## src/rtl/uart_frame_parser_if.sv

```systemverilog
// Byte-in / frame-out bundle between the UART receiver, the frame parser and the command block.
// Handshake: rx_done is a level strobe; the slave takes rx_data once per rising edge of rx_done and
// answers with one-cycle pulses (pl_valid, frame_ok, frame_err) that carry no backpressure.
interface uart_frame_parser_if;
  logic [7:0] rx_data;
  logic       rx_done;
  logic       pl_valid;
  logic [7:0] pl_data;
  logic [7:0] pl_index;
  logic [7:0] cmd;
  logic [7:0] len;
  logic       frame_ok;
  logic       frame_err;
  logic [1:0] err_code;
  logic [2:0] frame_state;

  modport master (
    output rx_data, rx_done,
    input  pl_valid, pl_data, pl_index, cmd, len, frame_ok, frame_err, err_code, frame_state
  );

  modport slave (
    input  rx_data, rx_done,
    output pl_valid, pl_data, pl_index, cmd, len, frame_ok, frame_err, err_code, frame_state
  );
endinterface

```

## src/rtl/uart_frame_parser.sv

```systemverilog
// Parses HEADER, CMD, LEN, payload, CHK frames from a UART byte stream and reports each frame
// as good or errored; payload bytes are streamed out with their index as they arrive.
module uart_frame_parser #(
  parameter logic [7:0] HEADER  = 8'hA5,
  parameter int         MAX_LEN = 16,
  parameter int         TIMEOUT = 50000
) (
  input logic           clk,
  input logic           rst,
  uart_frame_parser_if.slave bus
);

  typedef enum logic [2:0] {
    S_IDLE = 3'd0,
    S_CMD  = 3'd1,
    S_LEN  = 3'd2,
    S_DATA = 3'd3,
    S_CHK  = 3'd4
  } state_t;

  localparam int            TW      = $clog2(TIMEOUT);
  localparam logic [TW-1:0] T_LAST  = TW'(TIMEOUT - 1);
  localparam logic [7:0]    MAX_L8  = 8'(MAX_LEN);

  localparam logic [1:0] ERR_CHK = 2'b01;
  localparam logic [1:0] ERR_LEN = 2'b10;
  localparam logic [1:0] ERR_TMO = 2'b11;

  state_t        state;
  logic          rx_done_q;
  logic          accept;
  logic [7:0]    sum;
  logic [7:0]    idx;
  logic [7:0]    cmd_tmp;
  logic [7:0]    len_tmp;
  logic [TW-1:0] timer;

  logic          pl_valid_r;
  logic [7:0]    pl_data_r;
  logic [7:0]    pl_index_r;
  logic [7:0]    cmd_r;
  logic [7:0]    len_r;
  logic          frame_ok_r;
  logic          frame_err_r;
  logic [1:0]    err_code_r;

  // A held rx_done yields exactly one byte: only its rising edge is taken.
  assign accept = bus.rx_done & ~rx_done_q;

  always_ff @(posedge clk or negedge rst) begin
    if (!rst) begin
      state       <= S_IDLE;
      rx_done_q   <= 1'b0;
      sum         <= 8'h00;
      idx         <= 8'h00;
      cmd_tmp     <= 8'h00;
      len_tmp     <= 8'h00;
      timer       <= '0;
      pl_valid_r  <= 1'b0;
      pl_data_r   <= 8'h00;
      pl_index_r  <= 8'h00;
      cmd_r       <= 8'h00;
      len_r       <= 8'h00;
      frame_ok_r  <= 1'b0;
      frame_err_r <= 1'b0;
      err_code_r  <= 2'b00;
    end else begin
      rx_done_q   <= bus.rx_done;
      pl_valid_r  <= 1'b0;
      frame_ok_r  <= 1'b0;
      frame_err_r <= 1'b0;

      if (accept) begin
        timer <= '0;
        case (state)
          S_IDLE: begin
            if (bus.rx_data == HEADER) state <= S_CMD;
          end
          S_CMD: begin
            cmd_tmp <= bus.rx_data;
            sum     <= bus.rx_data;
            state   <= S_LEN;
          end
          S_LEN: begin
            if (bus.rx_data > MAX_L8) begin
              frame_err_r <= 1'b1;
              err_code_r  <= ERR_LEN;
              state       <= S_IDLE;
            end else begin
              len_tmp <= bus.rx_data;
              sum     <= sum + bus.rx_data;
              idx     <= 8'h00;
              state   <= (bus.rx_data == 8'h00) ? S_CHK : S_DATA;
            end
          end
          S_DATA: begin
            pl_valid_r <= 1'b1;
            pl_data_r  <= bus.rx_data;
            pl_index_r <= idx;
            sum        <= sum + bus.rx_data;
            idx        <= idx + 8'h01;
            if (idx == len_tmp - 8'h01) state <= S_CHK;
          end
          S_CHK: begin
            if (bus.rx_data == sum) begin
              frame_ok_r <= 1'b1;
              cmd_r      <= cmd_tmp;
              len_r      <= len_tmp;
            end else begin
              frame_err_r <= 1'b1;
              err_code_r  <= ERR_CHK;
            end
            state <= S_IDLE;
          end
          default: state <= S_IDLE;
        endcase
      end else if (state == S_IDLE) begin
        timer <= '0;
      end else if (timer == T_LAST) begin
        // Inter-byte gap too long: abandon the partial frame.
        timer       <= '0;
        frame_err_r <= 1'b1;
        err_code_r  <= ERR_TMO;
        state       <= S_IDLE;
      end else begin
        timer <= timer + 1'b1;
      end
    end
  end

  assign bus.pl_valid    = pl_valid_r;
  assign bus.pl_data     = pl_data_r;
  assign bus.pl_index    = pl_index_r;
  assign bus.cmd         = cmd_r;
  assign bus.len         = len_r;
  assign bus.frame_ok    = frame_ok_r;
  assign bus.frame_err   = frame_err_r;
  assign bus.err_code    = err_code_r;
  assign bus.frame_state = state;

endmodule
```

## src/flat_wrapper.sv

```systemverilog
// flat-port wrapper written by rule: the top's interface ports become plain ports
module uart_frame_parser_flat 
#(
  parameter logic [7:0] HEADER  = 8'hA5,
  parameter int         MAX_LEN = 16,
  parameter int         TIMEOUT = 50000
)
  (clk, rst, bus_rx_data, bus_rx_done, bus_pl_valid, bus_pl_data, bus_pl_index, bus_cmd, bus_len, bus_frame_ok, bus_frame_err, bus_err_code, bus_frame_state);
  uart_frame_parser_if bus_i ();
  input logic clk;
  input logic rst;
  input wire logic [$bits(bus_i.rx_data)-1:0] bus_rx_data;
  input wire logic [$bits(bus_i.rx_done)-1:0] bus_rx_done;
  output wire logic [$bits(bus_i.pl_valid)-1:0] bus_pl_valid;
  output wire logic [$bits(bus_i.pl_data)-1:0] bus_pl_data;
  output wire logic [$bits(bus_i.pl_index)-1:0] bus_pl_index;
  output wire logic [$bits(bus_i.cmd)-1:0] bus_cmd;
  output wire logic [$bits(bus_i.len)-1:0] bus_len;
  output wire logic [$bits(bus_i.frame_ok)-1:0] bus_frame_ok;
  output wire logic [$bits(bus_i.frame_err)-1:0] bus_frame_err;
  output wire logic [$bits(bus_i.err_code)-1:0] bus_err_code;
  output wire logic [$bits(bus_i.frame_state)-1:0] bus_frame_state;
  assign bus_i.rx_data = bus_rx_data;
  assign bus_i.rx_done = bus_rx_done;
  assign bus_pl_valid = bus_i.pl_valid;
  assign bus_pl_data = bus_i.pl_data;
  assign bus_pl_index = bus_i.pl_index;
  assign bus_cmd = bus_i.cmd;
  assign bus_len = bus_i.len;
  assign bus_frame_ok = bus_i.frame_ok;
  assign bus_frame_err = bus_i.frame_err;
  assign bus_err_code = bus_i.err_code;
  assign bus_frame_state = bus_i.frame_state;
  uart_frame_parser #(.HEADER(HEADER), .MAX_LEN(MAX_LEN), .TIMEOUT(TIMEOUT)) u_core (.clk(clk), .rst(rst), .bus(bus_i));
endmodule
```

## config.mk

```make
export PLATFORM = asap7
export DESIGN_NAME = uart_frame_parser_flat
export DESIGN_NICKNAME = d
export VERILOG_FILES = /design/src/rtl/uart_frame_parser_if.sv /design/src/rtl/uart_frame_parser.sv /design/src/flat_wrapper.sv
export SDC_FILE = /design/constraint.sdc
export NUM_CORES = 1
export LEC_CHECK = 0
export ABC_AREA = 1
export BUFFER_PORTS_ARGS = -buffer_cell BUFx2_ASAP7_75t_R
export CORE_UTILIZATION = 34
export CORNER = BC
export CTS_CLUSTER_DIAMETER = 8
export DETAILED_ROUTE_END_ITERATION = 6
export PLACE_DENSITY_LB_ADDON = 0.15
export SLEW_MARGIN = 20
export SYNTH_ARGS = -nofsm -noshare
export SYNTH_HDL_FRONTEND = slang
export SYNTH_SLANG_ARGS = --single-unit
```

## constraint.sdc

```tcl
# times in ps, capacitances in fF
create_clock -name clk -period 180 [get_ports clk]
set_input_delay 36 -clock clk [delete_from_list [all_inputs] [get_ports clk]]
set_output_delay 36 -clock clk [all_outputs]
set_load 2 [all_outputs]
```

---- Yosys cells after proc, flatten, opt, wreduce, memory -nomap -nowiden ----
Cells that the tools add are included.
W data, S select, Z words.
cells by class
  $add $sub $neg .......................... 4
  order comparisons ....................... 1
  equal/unequal tests ..................... 15
  muxes and demuxes ....................... 32
  bitwise gates (word level) .............. 3
  reductions and logical operators ........ 13
operators with widths
  cell                     number
  $mux W16                 3
  $pmux W8 S3              1
  $mux W3                  7
  $add A16 B1 Y16 const B  1
  $eq A16 B16 Y1 const B   1
  $eq A8 B8 Y1             2
  $mux W8                  2
  $pmux W8 S2              1
  $ne A3 B3 Y1 const B     4
  $pmux W3 S4              1
  $reduce_and A3 Y1        4
  $mux W1                  10
  $mux W2                  5
  $add A8 B1 Y8 const B    1
  $add A8 B8 Y8            1
  $eq A8 B8 Y1 const B     1
  $gt A8 B5 Y1 const B     1
  $logic_not A8 Y1         1
  $sub A8 B1 Y8 const B    1
  $eq A3 B2 Y1 const B     2
  $reduce_and A5 Y1        1
  $ne A2 B1 Y1 const B     2
  $pmux W2 S2              1
  $reduce_and A2 Y1        2
  10 further kinds         12
storage, ports and cells
  register bits after elaboration ......... 89
  bits of input ports ..................... 11
  output and inout bits ................... 40
  word-level logic and storage cells ...... 83

---- Logic depth before layout (Yosys ltp) ----
Gate-level depths: netlist of run 1.
  depth in word-level cells ............... 5
  depth in mapped cells ................... 12
  depth with buffers taken out ............ 11

---- Worst setup path before layout of run 1 ----
No wires, ideal clock.
  path type ............................... register -> register
  start point ............................. register u_core.state[0] (netlist: u_core.bus.frame_state[0])
  end point ............................... register u_core.idx[1]
  library setup time ...................... 14.7 ps
  arrival time ............................ 195.4 ps
  slack ................................... -30.0 ps
  stages on the path, launching flop included .. 9
  buffers on the path ..................... 1
  cells stage by stage .................... DFFASRHQNx1 INVx1 AND3x1 BUFx2 INVx2 AND2x2 INVx2 AO21x1 OA21x2
on the way
  cells in the longest elaborated chain, start to end .. 3
RTL lines
  what                                                          RTL line                  text
  from (decl)                                                   uart_frame_parser.sv:29   state_t state;
  from (signal assigned)                                        uart_frame_parser.sv:93   state <= (bus.rx_data == 8'h00) ? S_CHK : S_DATA;
  $eq A3 B2 Y1                                                  uart_frame_parser.sv:75   case (state)
  $ne A2 B2 Y1 (no line) or $reduce_bool A2 Y1 (tied branches)  n/a
  $reduce_and A3 Y1 (no line)                                   n/a
  to (signal assigned)                                          uart_frame_parser.sv:101  idx <= idx + 8'h01;
  to (decl)                                                     uart_frame_parser.sv:33   logic [7:0] idx;
Parallel ways exist; a longest one is shown, timed or not.
A chain may end at the register's enable or synchronous reset.

---- Final worst setup path of run 1 ----
  start point ............................. register u_core.sum[6]
  end point ............................... register u_core.cmd_r[0] (netlist: u_core.bus.cmd[0])
on the way
  cells in the longest elaborated chain, start to end .. 2
RTL lines
  what                         RTL line                  text
  from (decl)                  uart_frame_parser.sv:32   logic [7:0] sum;
  from (signal assigned)       uart_frame_parser.sv:81   sum <= bus.rx_data;
  from (signal assigned)       uart_frame_parser.sv:91   sum <= sum + bus.rx_data;
  from (signal assigned)       uart_frame_parser.sv:100  sum <= sum + bus.rx_data;
  $eq A8 B8 Y1                 uart_frame_parser.sv:105  if (bus.rx_data == sum) begin
  $reduce_and A3 Y1 (no line)  n/a
  to (signal assigned)         uart_frame_parser.sv:107  cmd_r <= cmd_tmp;
  to (decl)                    uart_frame_parser.sv:41   logic [7:0] cmd_r;
No other way between the ends.

==> summary.txt, run 1 <==
STA
  • Pins over their slew limit: 0
  • Hold Worst Slack: 7.62 ps
  • Fin. Hold Viols: 0
  • Fmax: 4910 MHz
  • Final setup margin: -23.6 ps
  • Final worst path period need: 204 ps
  • Skew final: 4.46 ps
  • Slew @ Worst Pin: 96.5 ps
  • Final period utilization: 1.13
  • RSZ-0062 raised after global routing: true
  • Setup Viol. Count Final: 58
  • Slew HR: 0.698

GRT
  • Vias in the first global route: 5262
  • Largest net degree at the start of global routing: 28
  • Total GRT Usage: 0.0689
  • GR Overflow Total: 0
  • First-pass GRT wire length: 2.53 mm

Detailed routing
  • Vias per inst: 5.89
  • Routed WL per cell: 1.67 µm
  • Post-route DRC: 0
  • Drt first pass iters: 3
  • Antenna Nets Post-Route: 0
  • Detailed Route Iter0 Violations: 76
  • Total routed wirelength: 1.57 mm
  • Via count: 5540

Die
  • Core Box Area: 216 µm²
  • Die footprint: 284 µm²
  • Initial core utilization: 0.348
  • Die Y: 16.9 µm
  • Row Count: 54
  • Ports: 51
  • Die X: 16.9 µm

Clock tree
  • CTS tree: done
  • Clock Tree Buf Depth: 2
  • H-tree depth reported by CTS: 3
  • Clock latency on the worst-skew pair: 51 ps
  • Clk sinks: 89
  • Clock buffer count from CTS: 9
  • Clk slew on worst S/H paths: 23 ps
  • Clock Tree Root: BUFx4

Setup path
  • CP Launch Type: flop
  • Worst path required time: 219 ps
  • Reg2reg end: u_core.bus.cmd[0]
  • Crit-path slowest cell: DFFASRHQNx1
  • CP endpoint: u_core.bus.cmd[0]
  • Crit path depth: 9
  • CP bufs+invs: 2
  • CP max FO: 8
  • Crit Path Category: reg2reg
  • R2r setup slk: -24 ps
  • CP Cell Sequence: OR2x2 -> NAND2x2 -> INVx1 -> OR4x1 -> NOR2x1 -> NAND2x2 -> BUFx6f -> NOR2x1 -> AO21x1
  • Crit path max-delay family: simple AND/OR/NAND/NOR gates
  • Worst stage delay on the critical path: 52 ps
  • Worst Setup End Kind: flop
  • Crit path DAT: 243 ps
  • Launch point of the worst path: u_core.sum[6]
  • R2r worst-path depth: 9
  • FF-to-FF Start: u_core.sum[6]

Min path
  • Worst min path class: in2reg

Logic synthesis
  • Seq/Total Area, Yosys: 0.450
  • Netlist Area Pre-Place: 75.0 µm²
  • Top-count cell post-synth: INVx1
  • Synth area leader: DFFASRHQNx1
  • Synth async-reset ratio: 1.00
  • Post-synth top cells: INVx1, DFFASRHQNx1, NOR2x1
  • Mean post-synth cell area: 0.134 µm²
  • Post-synthesis register bit count: 89
  • Top FF cell, synth: DFFASRHQNx1
  • Yosys top cell area share: 0.450
  • Netlist cell types: 35
  • Gate Count Post-Synth: 562
  • Top cells by area, synth: DFFASRHQNx1, NOR2x1, AO21x1
  • Ys Warns: 1

Cells and area
  • Inserted Diodes: 0
  • Fraction of layout cells with a size suffix above 1: 0.377
  • Fillers: 1171
  • Nets: 840
  • Non-Filler Instances: 940
  • Syn-to-layout area delta: 37.0%

Outcome
  • Status: finished, violations left
  • Violated checks: negative setup slack

Placement
  • GPL Wtd Cong: 0.580
  • Port bufs: 50
  • Dpl hpwl: 1.20 mm
  • Placed cells: 898

Pwr
  • Pleak: 0.0637 µW
  • Peak VDD IR: 0.00647 V
  • Pwr Total: 2840 µW
  • Pwr/cell area: 27700 mW/mm²

Run
  • Max-cap viol count: 0
[placed cells by master (no fill, tap or decap), types with 21 or more instances in the layout]
cell type / synthesis / routed
INVx1: 93 / 85
AOI21x1: 21 / 21
TIEHIx1: 1 / 89
BUFx2: 11 / 53
NOR2x1: 79 / 62
NAND2x1: 53 / 46
AO21x1: 62 / 62
DFFASRHQNx1: 89 / 89
BUFx3: 7 / 113
[power by group]
part / internal [µW] / switching (µW) / leakage (µW)
logic: 722 / 651 / 0.0523
clock network: 159 / 318 / 0.00134
registers: 848 / 145 / 0.0101
[worst min-delay path by stage]
| stage | startpoint | to | slack, ps | depth (start not counted) |
|---|---|---|---|---|
| final | bus_rx_done | u_core.rx_done_q | 8 | 3 |
| after global routing | bus_rx_done | u_core.rx_done_q | 4 | 3 |
| after CTS | bus_rx_done | u_core.rx_done_q | 4 | 3 |
| after detailed placement | bus_rx_done | u_core.rx_done_q | 38 | 1 |
| after global placement | bus_rx_done | u_core.rx_done_q | 38 | 1 |
| after floorplan | rst | u_core.bus.cmd[0] | 19 | 0 |
[layer usage]
| metal | part of all wire | wire length (µm) | track usage |
|---|---|---|---|
| M7 | 0 | 0 | 0 |
| M6 | 0 | 0 | 0 |
| M5 | 0.025 | 39 | 0.0201 |
| M4 | 0.055 | 87 | 0.0158 |
| M3 | 0.51 | 807 | 0.143 |
| M2 | 0.41 | 638 | 0.156 |
[worst register-to-register path: stages (launching register included)]
cell,delay [ps]
DFFASRHQNx1,52
OR2x2,25
NAND2x2,9
INVx1,7
OR4x1,27
NOR2x1,14
NAND2x2,13
BUFx6f,25
NOR2x1,10
AO21x1,12
[per-stage QoR]
stage	TNS, ps	utilization	setup WS, ps	cell area, µm²
after global routing	-937	0.476	-31.5	103
after floorplan	-625	-	-22.2	80.6
final	-595	0.476	-23.6	103
after CTS	-538	0.463	-20.9	99.8
after detailed placement	-874	0.441	-26.6	95.1
after global placement	-842	0.441	-24.4	95.1
[layout make-up]
cell class | instances | area, µm² | share of cell area
multi-input combinational | 352 | 37.6 | 0.365
sequential | 89 | 33.7 | 0.328
clock buffer | 9 | 0.919 | 0.00894
timing repair buffer | 187 | 17.0 | 0.166
tap | 108 | 3.15 | 0.0306
clock inverter | 7 | 1.85 | 0.0180
tie | 89 | 3.89 | 0.0379
inverter | 99 | 4.62 | 0.0450
[cell families (layout without fill, tap and decap cells)]
kind of cell / Yosys count / count (layout) / share of synthesized area
buffers and inverters: 120 / 302 / 0.0837
and+or+nand+nor: 209 / 209 / 0.260
adders and majority gates: 3 / 3 / 0.00719
other: 1 / 89 / 0.000583
xor gates and xnor gates: 12 / 12 / 0.0256
AOI/OAI and AO/OA: 128 / 128 / 0.174
DFF: 89 / 89 / 0.450
[what timing repair did]
| item | CTS | global route |
|---|---|---|
| gates cloned | 3 | 0 |
| endpoints found under the setup margin | 43 | 71 |
| hold buffers | 4 | 0 |
| gates resized for setup | 19 | 31 |
| pin swaps | 16 | 24 |
| setup buffers | 8 | 12 |
| endpoints found under the hold margin | 21 | 0 |
[registers in the layout, indices dropped and copies added (netlist names), 2 cells and up]
signal,count
u_core.timer,16
u_core.bus.cmd,8
u_core.bus.len,8
u_core.bus.pl_data,8
u_core.bus.pl_index,8
u_core.cmd_tmp,8
u_core.idx,8
u_core.len_tmp,8
u_core.sum,8
u_core.bus.frame_state,3
u_core.bus.err_code,2
Note: power is estimated with default switching activity, not from simulation.
==> run 2, diff against run 1 <==
Clock period 180 ps to 240 ps, I/O delays scaled along.
==> summary.txt, run 2 (same netlist as run 1, synthesis figures left out) <==
Outcome
  • Status: finished, final reports clean

Pwr
  • Pleak: 0.0464 µW (-27%)
  • Pwr Total: 1910 µW (-33%)
  • Pwr/cell area: 21600 mW/mm² (-22%)
  • Peak VDD IR: 0.00432 V (-33%)

Cells and area
  • Syn-to-layout area delta: 17.8%
  • Max reg flops: 16 (unchanged)
  • Inserted Diodes: 0 (unchanged)
  • Nets: 723 (-14%)
  • Most frequent cells in the layout: INVx1, DFFASRHQNx1, TIEHIx1, NOR2x1, AO21x1
  • Fraction of layout cells with a size suffix above 1: 0.222 (-0.155)
  • Most flop-heavy register: u_core.timer
  • Most common cell after layout, fill and taps aside: INVx1

Detailed routing
  • Total routed wirelength: 1.44 mm (-8.1%)
  • Drt first pass iters: 3 (unchanged)
  • Antenna Nets Post-Route: 0 (unchanged)
  • Post-route DRC: 0 (unchanged)
  • Detailed Route Iter0 Violations: 133 (+75%)
  • Vias per inst: 6.05 (+2.7%)
  • Via count: 4981 (-10%)
  • Routed WL per cell: 1.75 µm (+4.9%)

STA
  • Fin. Hold Viols: 0 (unchanged)
  • Final period utilization: 0.935 (-0.196)
  • Slew @ Worst Pin: 101 ps (+4.41 ps)
  • RSZ-0062 raised after global routing: false
  • Final setup margin: 15.6 ps (+39.2 ps)
  • Final worst path period need: 224 ps (+20.8 ps)
  • Setup TNS: 0 ps (+595 ps)
  • Slew HR: 0.685 (-0.0138)
  • Skew final: 3.90 ps (-0.560 ps)
  • Fmax: 4460 MHz (-9.3%)
  • Setup Viol. Count Final: 0 (-100%)
  • Pins over their slew limit: 0 (unchanged)

Die
  • Die footprint: 284 µm² (unchanged)
  • Die X: 16.9 µm (unchanged)
  • Initial core utilization: 0.348 (unchanged)
  • Die Y: 16.9 µm (unchanged)
  • Core Box Area: 216 µm² (unchanged)
  • Ports: 51 (unchanged)
  • Row Count: 54 (unchanged)

Setup path
  • FF-to-FF Start: u_core.bus.frame_state[2]
  • Launch point of the worst path: u_core.bus.frame_state[2]
  • CP max FO: 10 (+2)
  • CP Launch Type: flop
  • Worst path required time: 286 ps (+67 ps)
  • Worst Setup End Kind: flop
  • Crit Path Category: reg2reg
  • Reg2reg end: u_core.bus.err_code[1]
  • R2r worst-path depth: 8 (-1)
  • CP endpoint: u_core.bus.err_code[1]
  • R2r setup slk: 16 ps (+39 ps)
  • Crit path DAT: 270 ps (+28 ps)

Placement
  • Port bufs: 50 (unchanged)
  • GPL Wtd Cong: 0.563 (-2.9%)
  • Dpl hpwl: 1.08 mm (-9.7%)
  • Pre-CTS WS: 10.5 ps (+37.0 ps)

GRT
  • GR Overflow Total: 0 (unchanged)
  • Total GRT Usage: 0.0635 (-0.00546)
  • First-pass GRT wire length: 2.32 mm (-8.3%)
  • Grt peak-use layer: M2
  • Vias in the first global route: 4715 (-10%)
  • GR Util M3: 0.128 (-0.0145)
  • M2 usage in global routing: 0.145 (-0.0110)
  • M4 Use GR: 0.0197 (+0.00388)
  • Largest net degree at the start of global routing: 37 (+32%)

Clock tree
  • H-tree depth reported by CTS: 3 (unchanged)
  • Clock latency on the worst-skew pair: 51 ps (about the same)
  • Clk sinks: 89 (unchanged)
  • Clock Tree Buf Depth: 2 (unchanged)
  • Clock Tree Root: BUFx4
  • Clk slew on worst S/H paths: 23 ps (about the same)
  • Clock buffer count from CTS: 9 (unchanged)
  • CTS tree: done
  • # resized after CTS: 0 (-19)

Run
  • Max-cap viol count: 0 (unchanged)

Min path
  • Worst min path class: in2reg
==> run 2: area by class of cell <==
cell class                 count  area (µm²)
clock inverter                 6        1.49
inverter                      99        4.43
clock buffer                  10        1.15
multi-input combinational    352        35.0
sequential                    89        33.7
timing repair buffer          70        5.55
fill                        1103         127
tap                          108        3.15
tie                           89        3.89
==> run 2: where the power goes <==
| group | internal [µW] | total [µW] | switching (µW) | leakage (µW) |
|---|---|---|---|---|
| Sequential | 636 | 758 | 121 | 0.0101 |
| Combinational | 375 | 783 | 407 | 0.0348 |
| Clock | 141 | 371 | 229 | 0.00144 |
| Total | 1150 | 1910 | 758 | 0.0464 |
==> run 2: per-layer routing <==
layer,part of all wire,routed length [µm]
M2,0.41,589
M3,0.49,712
M4,0.073,106
M5,0.026,37
M6,0,0
M7,0,0
==> run 2: worst max-delay path, stage by stage (launching register included) <==
cell,delay [ps]
DFFASRHQNx1,62
INVx2,16
NOR2x1,15
BUFx3,26
INVx1,32
NOR3x1,20
AND2x2,23
AOI21x1,13
OAI21x1,9
==> run 2: worst min path at each step <==
stage | startpoint | depth (start not counted) | end
after global routing | bus_rx_done | 2 | u_core.rx_done_q
after detailed placement | u_core.bus.err_code[1] | 1 | u_core.bus.err_code[1]
after CTS | bus_rx_done | 2 | u_core.rx_done_q
after global placement | u_core.bus.err_code[1] | 1 | u_core.bus.err_code[1]
after floorplan | rst | 0 | u_core.bus.cmd[0]
final | bus_rx_done | 2 | u_core.rx_done_q
==> run 2: per-stage QoR <==
stage                util  instances  instance area [µm²]  hold WS, ps
floorplan               -        650                 78.9         31.1
global placement    0.397        806                 85.7         39.0
detailed placement  0.397        806                 85.7         38.1
CTS                 0.410        823                 88.4         4.88
global route        0.410        823                 88.4         3.45
finish              0.410        823                 88.4         6.78
==> run 2: timing repair <==
item	in CTS	in global routing
setup buffers	0	0
endpoints found under the hold margin	1	0
setup endpoints to repair	0	0
hold buffers	1	0
==> run 3, diff against run 2 <==
Settings changed: REMOVE_ABC_BUFFERS set to 1.
==> summary.txt, run 3 (same netlist as run 1, synthesis figures left out) <==
Cells and area
  • Max reg flops: 16 (unchanged)
  • Most flop-heavy register: u_core.timer
  • Most frequent cells in the layout: INVx1, DFFASRHQNx1, TIEHIx1, NOR2x1, AO21x1
  • Inserted Diodes: 0 (unchanged)
  • Fraction of layout cells with a size suffix above 1: 0.226 (+0.00325)
  • Syn-to-layout area delta: 17.3%
  • Nets: 726 (+0.41%)
  • Most common cell after layout, fill and taps aside: INVx1

Setup path
  • Crit Path Category: reg2reg
  • CP max FO: 5 (-5)
  • Worst path required time: 285 ps (about the same)
  • Crit path DAT: 269 ps (-2 ps)
  • R2r worst-path depth: 10 (+2)
  • CP Launch Type: flop
  • Worst Setup End Kind: flop

Detailed routing
  • Drt first pass iters: 3 (unchanged)
  • Routed wl M4: 89 µm (-16%)
  • Routed WL per cell: 1.72 µm (-2.0%)
  • Vias per inst: 6.05 (about the same)
  • Total routed wirelength: 1.42 mm (-1.6%)
  • Top Metal Used: M5
  • Post-route DRC: 0 (unchanged)
  • M2 Wirelength: 608 µm (+3.2%)
  • Detailed Route Iter0 Violations: 98 (-26%)
  • M3 Routed Length: 681 µm (-4.4%)
  • Antenna Nets Post-Route: 0 (unchanged)
  • Via count: 4999 (+0.36%)

Placement
  • GPL Wtd Cong: 0.573 (+1.8%)
  • Dpl hpwl: 1.08 mm (-0.27%)
  • Port bufs: 50 (unchanged)

STA
  • Setup Viol. Count Final: 0 (unchanged)
  • Setup TNS: 0 ps (unchanged)
  • Slew @ Worst Pin: 140 ps (+38.8 ps)
  • Fin. Hold Viols: 0 (unchanged)
  • Final worst path period need: 223 ps (-1.03 ps)
  • Slew HR: 0.564 (-0.121)
  • Final period utilization: 0.931 (-0.00431)
  • Skew final: 4.46 ps (+0.558 ps)
  • Fmax: 4480 MHz (+0.46%)
  • RSZ-0062 raised after global routing: false
  • Pins over their slew limit: 0 (unchanged)

Min path
  • Worst Hold Depth: 2 (unchanged)
  • Worst min path class: in2reg

Die
  • Initial core utilization: 0.348 (unchanged)
  • Core Box Area: 216 µm² (unchanged)
  • Die footprint: 284 µm² (unchanged)
  • Die Y: 16.9 µm (unchanged)
  • Row Count: 54 (unchanged)
  • Die X: 16.9 µm (unchanged)
  • Ports: 51 (unchanged)

Pwr
  • Int Pwr: 1140 µW (-0.80%)
  • Sequential share of power: 0.400 (+0.003)
  • Clk pwr share: 0.184 (-0.010)
  • Pwr/cell area: 21500 mW/mm² (-0.58%)
  • Peak VDD IR: 0.00366 V (-15%)
  • Pleak: 0.0464 µW (about the same)
  • Pwr Total: 1890 µW (-0.97%)
  • P_sw: 749 µW (-1.2%)
  • Combinational share of power: 0.415 (+0.005)
  • Net Sw Frac: 0.396 (-0.00108)

Clock tree
  • H-tree depth reported by CTS: 3 (unchanged)
  • Clk sinks: 89 (unchanged)
  • Hold-fix buffers, CTS: 1 (unchanged)
  • Post-CTS Setup Bufs: 0 (unchanged)
  • Clock buffer count from CTS: 9 (unchanged)
  • Clock latency on the worst-skew pair: 51 ps (about the same)
  • # resized after CTS: 0 (unchanged)
  • Clock Tree Buf Depth: 2 (unchanged)
  • CTS tree: done
  • Clk slew on worst S/H paths: 23 ps (about the same)
  • Clock Tree Root: BUFx4

GRT
  • Total GRT Usage: 0.0638 (+0.000362)
  • First-pass GRT wire length: 2.33 mm (+0.17%)
  • Vias in the first global route: 4654 (-1.3%)
  • Largest net degree at the start of global routing: 57 (+54%)
  • GR Overflow Total: 0 (unchanged)

Outcome
  • Status: finished, final reports clean

Run
  • Max-cap viol count: 0 (unchanged)
-- run 3: final timing paths --
path                                        start                endpoint  slack, ps
max in group asynchronous                     rst           u_core.sum[1]        176
max                               u_core.timer[0]        u_core.timer[15]         17
min in group asynchronous                     rst       u_core.bus.cmd[4]         12
min reg2reg                u_core.bus.err_code[1]  u_core.bus.err_code[1]         40
max reg2reg                       u_core.timer[0]        u_core.timer[15]         17
min                                   bus_rx_done        u_core.rx_done_q          7
-- run 3: critical path: stages, from the launching register on --
cell and delay [ps]:
DFFASRHQNx1 51, NOR2x1 15, NAND2x1 25, NOR2x1 25
AND2x2 24, NAND2x1 16, INVx1 10, NAND2x1 14
NOR2x1 17, OAI21x1 13, AOI21x1 7
-- run 3: cell type report --
| class | instances | area [µm²] |
|---|---|---|
| multi-input combinational | 352 | 35.0 |
| fill | 1148 | 128 |
| sequential | 89 | 33.7 |
| tap | 108 | 3.15 |
| inverter | 99 | 4.43 |
| tie | 89 | 3.89 |
| clock inverter | 6 | 0.991 |
| clock buffer | 10 | 1.09 |
| timing repair buffer | 73 | 5.76 |
-- run 3: layer usage --
layer	global-route usage	vias to the layer above
M1	-	1970
M2	0.154	2794
M3	0.122	189
M4	0.0145	46
M5	0.0211	0
M6	0	0
M7	0	-
-- run 3: power groups by stage --
stage	logic [µW]	clock network [µW]	registers [µW]
floorplan	612	0	766
global placement	787	0	773
detailed placement	789	0	775
CTS	793	355	759
global route	831	371	768
finish	786	348	758
-- run 3: through the flow --
stage	hold slack (ps)	setup slack (ps)	instances	util	area, µm²
after floorplan	31.1	-81.4	629	-	77.0
after global placement	38.7	12.4	809	0.398	85.9
after detailed placement	39.0	11.3	809	0.398	85.9
after CTS	5.02	17.0	826	0.408	88.0
after global routing	3.75	2.82	826	0.408	88.0
final	7.16	16.6	826	0.408	88.0
